`src/rtl/mem_arbiter.sv`:
```
// Round-robin arbiter sharing one main-memory block port between the I-cache refill path
// and the D-cache controller; one registered transaction at a time, requesters stalled via busywait.
module mem_arbiter #(
    parameter int ADDR_WIDTH = 28,
    parameter int DATA_WIDTH = 128
) (
    input  logic                  CLK,
    input  logic                  RESET,
    input  logic                  I_READ,
    input  logic [ADDR_WIDTH-1:0] I_ADDR,
    output logic [DATA_WIDTH-1:0] I_READDATA,
    output logic                  I_BUSYWAIT,
    input  logic                  D_READ,
    input  logic                  D_WRITE,
    input  logic [ADDR_WIDTH-1:0] D_ADDR,
    input  logic [DATA_WIDTH-1:0] D_WRITEDATA,
    output logic [DATA_WIDTH-1:0] D_READDATA,
    output logic                  D_BUSYWAIT,
    output logic                  MEM_READ,
    output logic                  MEM_WRITE,
    output logic [ADDR_WIDTH-1:0] MEM_ADDR,
    output logic [DATA_WIDTH-1:0] MEM_WRITEDATA,
    input  logic [DATA_WIDTH-1:0] MEM_READDATA,
    input  logic                  MEM_ACK
);

    typedef enum logic [1:0] {
        IDLE    = 2'd0,
        GRANT_I = 2'd1,
        GRANT_D = 2'd2
    } state_t;

    state_t                  state_q, state_d;
    logic                    last_d_q, last_d_d;
    logic                    mem_read_q, mem_read_d;
    logic                    mem_write_q, mem_write_d;
    logic [ADDR_WIDTH-1:0]   mem_addr_q, mem_addr_d;
    logic [DATA_WIDTH-1:0]   mem_wdata_q, mem_wdata_d;

    logic i_req;
    logic d_req;

    assign i_req = I_READ;
    assign d_req = D_READ | D_WRITE;

    always_ff @(posedge CLK) begin
        if (RESET) begin
            state_q     <= IDLE;
            last_d_q    <= 1'b0;
            mem_read_q  <= 1'b0;
            mem_write_q <= 1'b0;
            mem_addr_q  <= '0;
            mem_wdata_q <= '0;
        end else begin
            state_q     <= state_d;
            last_d_q    <= last_d_d;
            mem_read_q  <= mem_read_d;
            mem_write_q <= mem_write_d;
            mem_addr_q  <= mem_addr_d;
            mem_wdata_q <= mem_wdata_d;
        end
    end

    always_comb begin
        state_d     = state_q;
        last_d_d    = last_d_q;
        mem_read_d  = mem_read_q;
        mem_write_d = mem_write_q;
        mem_addr_d  = mem_addr_q;
        mem_wdata_d = mem_wdata_q;
        case (state_q)
            IDLE: begin
                // On contention the side that did not go last wins.
                if (i_req && (!d_req || last_d_q)) begin
                    state_d     = GRANT_I;
                    last_d_d    = 1'b0;
                    mem_read_d  = 1'b1;
                    mem_write_d = 1'b0;
                    mem_addr_d  = I_ADDR;
                end else if (d_req) begin
                    state_d     = GRANT_D;
                    last_d_d    = 1'b1;
                    mem_read_d  = ~D_WRITE;
                    mem_write_d = D_WRITE;
                    mem_addr_d  = D_ADDR;
                    mem_wdata_d = D_WRITEDATA;
                end
            end
            GRANT_I, GRANT_D: begin
                if (MEM_ACK) begin
                    state_d     = IDLE;
                    mem_read_d  = 1'b0;
                    mem_write_d = 1'b0;
                end
            end
            default: begin
                state_d     = IDLE;
                mem_read_d  = 1'b0;
                mem_write_d = 1'b0;
            end
        endcase
    end

    // Busywait drops combinationally in the requester's own ack cycle.
    assign I_BUSYWAIT    = i_req & ~((state_q == GRANT_I) & MEM_ACK);
    assign D_BUSYWAIT    = d_req & ~((state_q == GRANT_D) & MEM_ACK);
    assign I_READDATA    = MEM_READDATA;
    assign D_READDATA    = MEM_READDATA;
    assign MEM_READ      = mem_read_q;
    assign MEM_WRITE     = mem_write_q;
    assign MEM_ADDR      = mem_addr_q;
    assign MEM_WRITEDATA = mem_wdata_q;

endmodule

```
`config.mk`:
```
export PLATFORM = asap7
export DESIGN_NAME = mem_arbiter
export DESIGN_NICKNAME = d
export VERILOG_FILES = /design/src/rtl/mem_arbiter.sv
export SDC_FILE = /design/constraint.sdc
export NUM_CORES = 1
export LEC_CHECK = 0
export ABC_AREA = 0
export BUFFER_PORTS_ARGS = -buffer_cell BUFx2_ASAP7_75t_R
export CORE_AREA = 1.5 1.5 23.3 23.5
export CORNER = TC
export CTS_CLUSTER_DIAMETER = 40
export CTS_CLUSTER_SIZE = 16
export DETAILED_ROUTE_END_ITERATION = 8
export DIE_AREA = 0 0 24.8 25
export GPL_TIMING_DRIVEN = 0
export PLACE_DENSITY = 0.59
export SKIP_CTS_REPAIR_TIMING = 1
export SYNTH_ARGS = -nofsm -noshare
export SYNTH_HDL_FRONTEND = slang
export SYNTH_SLANG_ARGS = --single-unit
export TNS_END_PERCENT = 50
```
`constraint.sdc`:
```
# times in ps, capacitances in fF
create_clock -name CLK -period 635 [get_ports CLK]
set_clock_uncertainty 5 [all_clocks]
set_input_delay 63.5 -clock CLK [delete_from_list [all_inputs] [get_ports CLK]]
set_output_delay 63.5 -clock CLK [all_outputs]
set_load 0.5 [all_outputs]
```
==> results of run 1 <==
[logic make-up after synthesis]
group | synth area share [%]
compound gates | 23.1
flops | 39.3
simple gates | 10.5
buf+inv | 27.2
[placed cells by master (no fill, tap or decap), types with 3 or more instances in the layout]
cell,synthesis,routed
AND3x1,3,3
AO21x1,30,30
BUFx12f,10,10
BUFx16f,0,16
BUFx2,303,914
BUFx24,0,3
BUFx4f,1,3
DFFHQNx1,161,161
INVx1,164,164
INVx5,0,5
NAND2x1,129,129
NOR2x1,3,3
OA211x2,128,128
OA21x2,87,87
OAI21x1,3,3
OR3x1,3,3
[final cells by class]
class / count / area [µm²]
clock buffers: 23 / 7.06
clock inverters: 9 / 1.34
multi-input cells: 395 / 40.1
flip-flops and latches: 161 / 46.9
well taps: 162 / 4.72
fillers: 2380 / 299
repair buffers: 611 / 44.5
plain buffers: 318 / 25.3
inverters: 164 / 7.17
[critical path, cell delays in order (launching register included)]
cell and delay (ps):
DFFHQNx1 74, INVx1 25, OR3x1 33, AND2x2 20, BUFx2 19
[per-stage QoR]
step                std cells  setup WS [ps]  utilization [%]
global route             1843            299             37.2
global placement         1805            328             35.4
finish                   1843            314             37.2
detailed placement       1805            327             35.4
floorplan                1038            384                -
CTS                      1837            307             37.1
[power groups by stage]
stage	sequential, W	combinational (W)	clock [W]
final	0.000396	0.000328	0.000391
after global routing	0.000398	0.000348	0.000409
after CTS	0.000396	0.000333	0.000399
after detailed placement	0.000404	0.000331	0
after global placement	0.000404	0.000331	0
after floorplan	0.000401	0.000205	0
[metal layers]
layer	up-vias	global-route usage (%)
M1	4294	-
M2	5272	16.3
M3	1002	12.7
M4	483	7.58
M5	2	6.18
M6	0	0
M7	-	0
[Yosys cell counts, types with 3 or more instances]
cell / number / share of area [%]
BUFx2: 303 / 18
INVx1: 164 / 6.0
DFFHQNx1: 161 / 39
NAND2x1: 129 / 9.4
OA211x2: 128 / 12
OA21x2: 87 / 7.4
AO21x1: 30 / 2.2
BUFx12f: 10 / 2.2
AND3x1: 3 / 0.22
NOR2x1: 3 / 0.22
OAI21x1: 3 / 0.29
OR3x1: 3 / 0.22
[path summary, 6_finish.rpt]
kind,start,end,slack [ps],cells past startpoint
setup reg to reg,state_q[1]$_SDFFE_PP0P_,MEM_WRITEDATA[123]$_SDFFE_PP0P_,351,6
hold reg to reg,MEM_WRITEDATA[36]$_SDFFE_PP0P_,MEM_WRITEDATA[36]$_SDFFE_PP0P_,77,2
hold / removal,D_WRITEDATA[115],MEM_WRITEDATA[115]$_SDFFE_PP0P_,8,2
setup / recovery,state_q[1]$_SDFFE_PP0P_,I_BUSYWAIT,314,4
[state kept, by name (all words and copies together), names as in the netlist]
register	count
MEM_READ	1
last_d_q	1
MEM_WRITEDATA	128
state_q	2
MEM_WRITE	1
MEM_ADDR	28
==> results.sh, run 1 <==
export IMPL_cts_sinks=161
export IMPL_io_pins=734
export IMPL_critical_path_class="reg -> out"
export IMPL_hp_class="in -> reg"
export IMPL_rsz0062_at_grt="false"
export IMPL_hold_viol_final=0
export IMPL_diodes=0
export IMPL_ys_flop_type="DFFHQNx1"
export IMPL_grt_ovfl_total=0
export IMPL_status="completed"
export IMPL_fp_coreArea_um2=476
export IMPL_die_h_um=25
export IMPL_worst_hold_slack_ps=8.41
export IMPL_die_w_um=24.8
export IMPL_clock_path_buffers=2
export IMPL_cp_required_ps=567
export IMPL_finalSetupViolCount=0
export IMPL_p_comb_share_pct=29.4
export IMPL_cp_arrival_ps=252
export IMPL_m2Wirelength_um=1560
export IMPL_initial_core_util_pct=25.1
export IMPL_fp_row_count=81
export IMPL_cellLeakagePower_nw=156
export IMPL_syn_mean_instance_area_um2=0.115
export IMPL_max_clock_freq_ghz=3.12
export IMPL_critPathLaunchType="flop"
export IMPL_place_area_um2=168
export IMPL_die_area_um2=620
export IMPL_yosysWarnings=1
export IMPL_hpwl_um=3890
export IMPL_syn_num_nets=1356
export IMPL_synth_cell_types=22
export IMPL_endpoint_kind="output pin"
export IMPL_power_w=0.00112
export IMPL_drtPass1Iterations=3
export IMPL_period_needed_ps=321
export IMPL_synth_seq_area_share_pct=39.3
export IMPL_m3_length_um=1610
export IMPL_p_seq_share_pct=35.5
export IMPL_drv_cap=0
export IMPL_insertion_delay_ps=80
export IMPL_grt_usage_pct=8.43
export IMPL_grt_max_degree=17
export IMPL_drtIter0Drc=143
export IMPL_cts_buffers_inserted=17
export IMPL_grt_first_pass_wirelength_um=6380
export IMPL_drt_total_wl_um=4560
export IMPL_ant_nets=0
export IMPL_avgRoutedWirePerCell_um=2.48
export IMPL_worst_pin_slew_ps=66.7
export IMPL_ctsHtreeMaxLevel=4
export IMPL_fin_crit_sh_pct=50.5
export IMPL_cts_tree="built"
export IMPL_critPathMaxFanout=5
export IMPL_final_area_um2=177
export IMPL_setup_tns_ps=0
export IMPL_vias_per_cell=6.00
export IMPL_ys_ff_latch=161
export IMPL_dr_wl_m4_um=777
export IMPL_cts_clk_slew_worst_paths_ps=14
export IMPL_drive_above_1_share_pct=70.3
export IMPL_relSlewSlack_pct=79.2
export IMPL_switching_share_pct=27.6
export IMPL_first_global_vias=10585
export IMPL_vias=11053
export IMPL_p_int_w=0.000807
export IMPL_nNetsFinal=1986
export IMPL_syn_area_um2=120
export IMPL_gp_congestion=0.575
export IMPL_ys_async_sr_fraction_pct=0
export IMPL_p_per_area_nw_per_um2=6290
export IMPL_route_detailed_drc=0
export IMPL_pwr_share_clk_pct=35.1
export IMPL_peakVddDrop_mv=3.97
export IMPL_root_buffer="BUFx8"
export IMPL_slew_viol_final=0
export IMPL_netlist_instances=1038
export IMPL_io_buffers=605
export IMPL_syn2layout_area_growth_pct=48.2
export IMPL_p_switching_w=0.000308
(Power assumes the default switching activity.)
==> run 2, diff against run 1 <==
--- a/config.mk
+++ b/config.mk
@@ -7,14 +7,14 @@
 export LEC_CHECK = 0
 export ABC_AREA = 0
 export BUFFER_PORTS_ARGS = -buffer_cell BUFx2_ASAP7_75t_R
-export CORE_AREA = 1.5 1.5 23.3 23.5
+export CORE_AREA = 1.5 1.5 23.5 23.7
 export CORNER = TC
 export CTS_CLUSTER_DIAMETER = 40
 export CTS_CLUSTER_SIZE = 16
 export DETAILED_ROUTE_END_ITERATION = 8
-export DIE_AREA = 0 0 24.8 25
+export DIE_AREA = 0 0 25 25.2
 export GPL_TIMING_DRIVEN = 0
-export PLACE_DENSITY = 0.59
+export PLACE_DENSITY = 0.6
 export SKIP_CTS_REPAIR_TIMING = 1
 export SYNTH_ARGS = -nofsm -noshare
 export SYNTH_HDL_FRONTEND = slang
==> constraint.sdc (replaced) <==
# times in ps, capacitances in fF
create_clock -name CLK -period 283 [get_ports CLK]
set_clock_uncertainty 5 [all_clocks]
set_input_delay 28.3 -clock CLK [delete_from_list [all_inputs] [get_ports CLK]]
set_output_delay 28.3 -clock CLK [all_outputs]
set_load 0.5 [all_outputs]
==> run 2 against run 1 <==
Against the previous run:
- sequential cell count stayed put
- hold slack worse by 3.0 ps
- final cell count grew 18%
- global-route usage up 0.22 points
- via count is 15% higher
- total power grew 120%
- largest power group unchanged
==> results.sh, run 2 (synthesis results as in run 1) <==
export IMPL_vias=12722
export IMPL_avgRoutedWirePerCell_um=2.27
export IMPL_critPathMaxStageDelay_ps=70
export IMPL_path_cells="NAND2x2 -> AO211x2 -> BUFx6f -> BUFx3 -> BUFx2 -> OA211x2"
export IMPL_endpoint_kind="flop"
export IMPL_p_switching_w=0.000713
export IMPL_drtIter0Drc=177
export IMPL_gp_congestion=0.565
export IMPL_critical_path_buf_inv_count=3
export IMPL_grt_usage_pct=8.65
export IMPL_max_clock_freq_ghz=3.67
export IMPL_regToRegSetupSlack_ps=10
export IMPL_grt_ovfl_total=0
export IMPL_relSlewSlack_pct=78.9
export IMPL_fp_coreArea_um2=481
export IMPL_cts_tree="built"
export IMPL_drive_above_1_share_pct=75.3
export IMPL_largest_reg_flops=128
export IMPL_switching_share_pct=28.5
export IMPL_dp_cells=1805
export IMPL_worst_pin_slew_ps=67.4
export IMPL_p_comb_share_pct=33.2
export IMPL_hold_viol_final=0
export IMPL_critPathSlowestCell="DFFHQNx2"
export IMPL_drt_total_wl_um=4950
export IMPL_period_needed_ps=273
export IMPL_p_seq_share_pct=35.5
export IMPL_route_detailed_drc=0
export IMPL_root_buffer="BUFx8"
export IMPL_ctsHtreeMaxLevel=4
export IMPL_p_per_area_nw_per_um2=12500
export IMPL_vias_per_cell=5.84
export IMPL_drv_cap=0
export IMPL_finalSetupViolCount=0
export IMPL_grt_first_pass_wirelength_um=6620
export IMPL_critPathLaunchType="flop"
export IMPL_p_int_w=0.00179
export IMPL_diodes=0
export IMPL_die_w_um=25
export IMPL_critPathMaxFanout=10
export IMPL_cellLeakagePower_nw=178
export IMPL_syn2layout_area_growth_pct=67.9
export IMPL_pwr_share_clk_pct=31.2
export IMPL_hpwl_um=3980
export IMPL_peakVddDrop_mv=10.2
export IMPL_io_buffers=605
export IMPL_final_cell_mix="BUFx2, INVx1, DFFHQNx1, NAND2x1, OA211x2"
export IMPL_insertion_delay_ps=83
export IMPL_drtPass1Iterations=5
export IMPL_first_global_vias=10728
export IMPL_cts_clk_slew_worst_paths_ps=13
export IMPL_hp_class="in -> reg"
export IMPL_crit_family="buffers and inverters"
export IMPL_io_pins=734
export IMPL_ant_nets=0
export IMPL_critical_path_class="reg -> reg"
export IMPL_fp_row_count=81
export IMPL_die_area_um2=630
export IMPL_slew_viol_final=0
export IMPL_cp_arrival_ps=335
export IMPL_layout_commonest_cell="BUFx2"
export IMPL_fin_util_pct=41.8
export IMPL_status="completed"
export IMPL_instances_no_fill=2178
export IMPL_cp_required_ps=345
export IMPL_fin_crit_sh_pct=96.3
export IMPL_die_h_um=25.2
export IMPL_nNetsFinal=2321
export IMPL_fill_cells=2397
export IMPL_cts_sinks=161
export IMPL_rsz0062_at_grt="true"
export IMPL_cts_buffers_inserted=17
export IMPL_clock_path_buffers=2
export IMPL_initial_core_util_pct=24.9
export IMPL_grt_max_degree=17
## run 2: final cells by class
type	instances	area, µm²	share of cell area (%)
Timing Repair Buffer	946	69.0	34.4
Sequential cell	161	47.0	23.4
Multi-Input combinational cell	395	40.1	20.0
Buffer	318	25.4	12.7
Inverter	164	7.17	3.57
Clock buffer	24	6.12	3.05
Tap cell	162	4.72	2.35
Clock inverter	8	1.22	0.610
## run 2: worst register-to-register path, delay by kind of cell, from the launching register on
| kind | cells | stage delay (ps) |
|---|---|---|
| buffers and inverters | 3 | 94 |
| DFF | 1 | 70 |
| AOI/OAI and AO/OA | 2 | 64 |
| and+or+nand+nor | 1 | 24 |
## run 2: power groups by stage
stage                     Sequential (W)  Clock [W]  Combinational, W
after floorplan                 0.000900          0          0.000460
after global placement          0.000907          0          0.000744
after detailed placement        0.000907          0          0.000744
after CTS                       0.000889   0.000794          0.000748
after global routing            0.000894   0.000816          0.000877
final                           0.000889   0.000781          0.000831
## run 2: through the flow
stage / total power [W] / worst slack (ps) / hold WS (ps) / area, µm² / TNS, ps
4_1_cts: 0.00243 / -11.2 / -48.1 / 176 / -190
3_5_place_dp: 0.00165 / -6.64 / 44.9 / 168 / -87.7
2_1_floorplan: 0.00136 / 32.4 / 18.0 / 120 / 0
6_report: 0.00250 / 10.4 / 5.37 / 201 / 0
5_1_grt: 0.00259 / -0.576 / 0.185 / 201 / -0.727
3_3_place_gp: 0.00165 / -7.36 / 43.9 / 168 / -101
## run 2: worst paths after layout
path	end	depth (start not counted)	startpoint
worst min-delay path	MEM_ADDR[26]$_SDFFE_PP0P_	4	I_ADDR[26]
worst max-delay path	MEM_WRITEDATA[94]$_SDFFE_PP0P_	6	state_q[1]$_SDFFE_PP0P_
worst min register to register	MEM_WRITEDATA[74]$_SDFFE_PP0P_	2	MEM_WRITEDATA[74]$_SDFFE_PP0P_
worst max register to register	MEM_WRITEDATA[94]$_SDFFE_PP0P_	6	state_q[1]$_SDFFE_PP0P_
## run 2: per-layer routing
layer	wire (µm)	vias to the layer above	part of all wire, %	track usage [%]
M7	0	-	0	0
M5	510	4	10	6.28
M6	0	0	0	0
M4	832	474	17	7.45
M2	1610	6122	32	16.4
M1	-	4964	-	-
M3	2000	1158	40	13.7
==> run 3, diff against run 2 <==
--- a/config.mk
+++ b/config.mk
@@ -10,7 +10,6 @@
 export CORE_AREA = 1.5 1.5 23.5 23.7
 export CORNER = TC
 export CTS_CLUSTER_DIAMETER = 40
-export CTS_CLUSTER_SIZE = 16
 export DETAILED_ROUTE_END_ITERATION = 8
 export DIE_AREA = 0 0 25 25.2
 export GPL_TIMING_DRIVEN = 0
==> constraint.sdc (replaced) <==
# times in ps, capacitances in fF
create_clock -name CLK -period 283 [get_ports CLK]
set_clock_uncertainty 5 [all_clocks]
set_input_delay 56.6 -clock CLK [delete_from_list [all_inputs] [get_ports CLK]]
set_output_delay 56.6 -clock CLK [all_outputs]
set_load 0.5 [all_outputs]
==> run 3 against run 2 <==
Against the previous run:
- the run now ends with setup timing unresolved
- hold slack got worse by 0.13 ps
- setup slack worse by 17 ps
- core utilization is 2.8 points lower
- critical path depth decreased by 2
- combinational power decreased by 3.0%
- sequential power barely moved
- global-route usage stayed put
- fmax fell by 5.7%
- cell area down 6.6%
- largest power group unchanged
- non-clock buffer count shrank 200
==> results.sh, run 3 (synthesis results as in run 1) <==
export IMPL_m2Wirelength_um=1610
export IMPL_period_needed_ps=289
export IMPL_violations="setup timing"
export IMPL_largest_reg_flops=128
export IMPL_cts_buffers_inserted=17
export IMPL_cts_clk_slew_worst_paths_ps=13
export IMPL_endpoint_kind="output pin"
export IMPL_die_area_um2=630
export IMPL_grt_first_pass_wirelength_um=6620
export IMPL_finalSetupViolCount=2
export IMPL_hold_viol_final=0
export IMPL_relSlewSlack_pct=78.9
export IMPL_die_w_um=25
export IMPL_hp_class="in -> reg"
export IMPL_ctsHtreeMaxLevel=4
export IMPL_layout_commonest_cell="BUFx2"
export IMPL_path_cells="INVx2 -> OR3x1 -> AND2x2 -> BUFx3"
export IMPL_initial_core_util_pct=24.9
export IMPL_drv_cap=0
export IMPL_m3_length_um=1870
export IMPL_power_w=0.00247
export IMPL_setup_tns_ps=-9.25
export IMPL_worst_pin_slew_ps=67.7
export IMPL_cts_sinks=161
export IMPL_setup_ws_ps=-6.18
export IMPL_gp_congestion=0.565
export IMPL_clock_path_buffers=2
export IMPL_io_buffers=605
export IMPL_critPathMaxStageDelay_ps=64
export IMPL_avgRoutedWirePerCell_um=2.43
export IMPL_max_clock_freq_ghz=3.46
export IMPL_fill_cells=2398
export IMPL_cts_tree="built"
export IMPL_final_cell_mix="BUFx2, INVx1, DFFHQNx1, NAND2x1, OA211x2"
export IMPL_dr_wl_m4_um=805
export IMPL_critPathLaunchType="flop"
export IMPL_critical_path_buf_inv_count=2
export IMPL_slew_viol_final=0
export IMPL_io_pins=734
export IMPL_critical_path_class="reg -> out"
export IMPL_critPathSlowestCell="DFFHQNx2"
export IMPL_drive_above_1_share_pct=72.6
export IMPL_grt_max_degree=17
export IMPL_nNetsFinal=2121
export IMPL_peakVddDrop_mv=11.0
export IMPL_cp_arrival_ps=228
export IMPL_insertion_delay_ps=83
export IMPL_ant_nets=0
export IMPL_status="complete, but fails checks"
export IMPL_drt_total_wl_um=4810
export IMPL_grt_ovfl_total=0
export IMPL_die_h_um=25.2
export IMPL_instances_no_fill=1978
export IMPL_critPathMaxFanout=4
export IMPL_cellLeakagePower_nw=167
export IMPL_fp_row_count=81
export IMPL_fp_coreArea_um2=481
export IMPL_root_buffer="BUFx8"
export IMPL_vias=11822
export IMPL_hpwl_um=3980
export IMPL_p_per_area_nw_per_um2=13200
export IMPL_syn2layout_area_growth_pct=56.8
export IMPL_cp_required_ps=221
export IMPL_first_global_vias=10728
export IMPL_crit_family="flip-flops"
export IMPL_drtIter0Drc=154
export IMPL_vias_per_cell=5.98
export IMPL_rsz0062_at_grt="true"
export IMPL_diodes=0
export IMPL_route_detailed_drc=0
export IMPL_dp_cells=1805
export IMPL_drtPass1Iterations=4
export IMPL_fin_crit_sh_pct=102
export IMPL_grt_usage_pct=8.65
-- run 3: cell types whose count changed in the layout (fill, tap and decap cells not counted), moves of 2 or more --
cell	change
BUFx6f	+6
BUFx2	-218
BUFx12f	+3
BUFx4f	+6
BUFx3	+2
-- run 3: cell type report --
type / count / area [µm²] / area share, %
multi-input combinational: 395 / 40.1 / 21.4
sequential: 161 / 47.0 / 25.0
buffer: 318 / 25.7 / 13.7
tap: 162 / 4.72 / 2.52
inverter: 164 / 7.19 / 3.83
clock buffer: 24 / 6.12 / 3.27
clock inverter: 8 / 1.22 / 0.653
timing repair buffer: 746 / 55.4 / 29.6
-- run 3: power by group --
group	total, W	switching [W]	leakage, nW	internal (W)
Combinational	0.000806	0.000324	120	0.000482
Sequential	0.000889	0.0000619	36.6	0.000827
Clock	0.000779	0.000316	10.4	0.000463
Total	0.00247	0.000702	167	0.00177
-- run 3: per-layer routing --
| metal | global-route usage, % | up-vias |
|---|---|---|
| M1 | - | 4564 |
| M2 | 16.4 | 5675 |
| M3 | 13.7 | 1104 |
| M4 | 7.45 | 477 |
| M5 | 6.28 | 2 |
| M6 | 0 | 0 |
| M7 | 0 | - |
-- run 3: stage by stage --
stage / hold slack, ps / util (%) / area (µm²) / setup slack (ps)
floorplan: 46.3 / - / 120 / 32.4
global placement: 72.2 / 35.0 / 168 / -14.4
detailed placement: 73.2 / 35.0 / 168 / -14.7
CTS: -19.8 / 36.6 / 176 / -36.3
global route: 0.232 / 39.0 / 187 / -17.4
finish: 5.24 / 39.0 / 187 / -6.18
-- run 3: worst paths after layout --
check             cells after the start                        endpoint                            from  slack (ps)
hold reg to reg                       2  MEM_WRITEDATA[58]$_SDFFE_PP0P_  MEM_WRITEDATA[58]$_SDFFE_PP0P_          77
setup reg to reg                      9  MEM_WRITEDATA[73]$_SDFFE_PP0P_         state_q[1]$_SDFFE_PP0P_           4
hold / removal                        2  MEM_WRITEDATA[70]$_SDFFE_PP0P_                 D_WRITEDATA[70]           5
setup / recovery                      4                      I_BUSYWAIT         state_q[1]$_SDFFE_PP0P_          -6
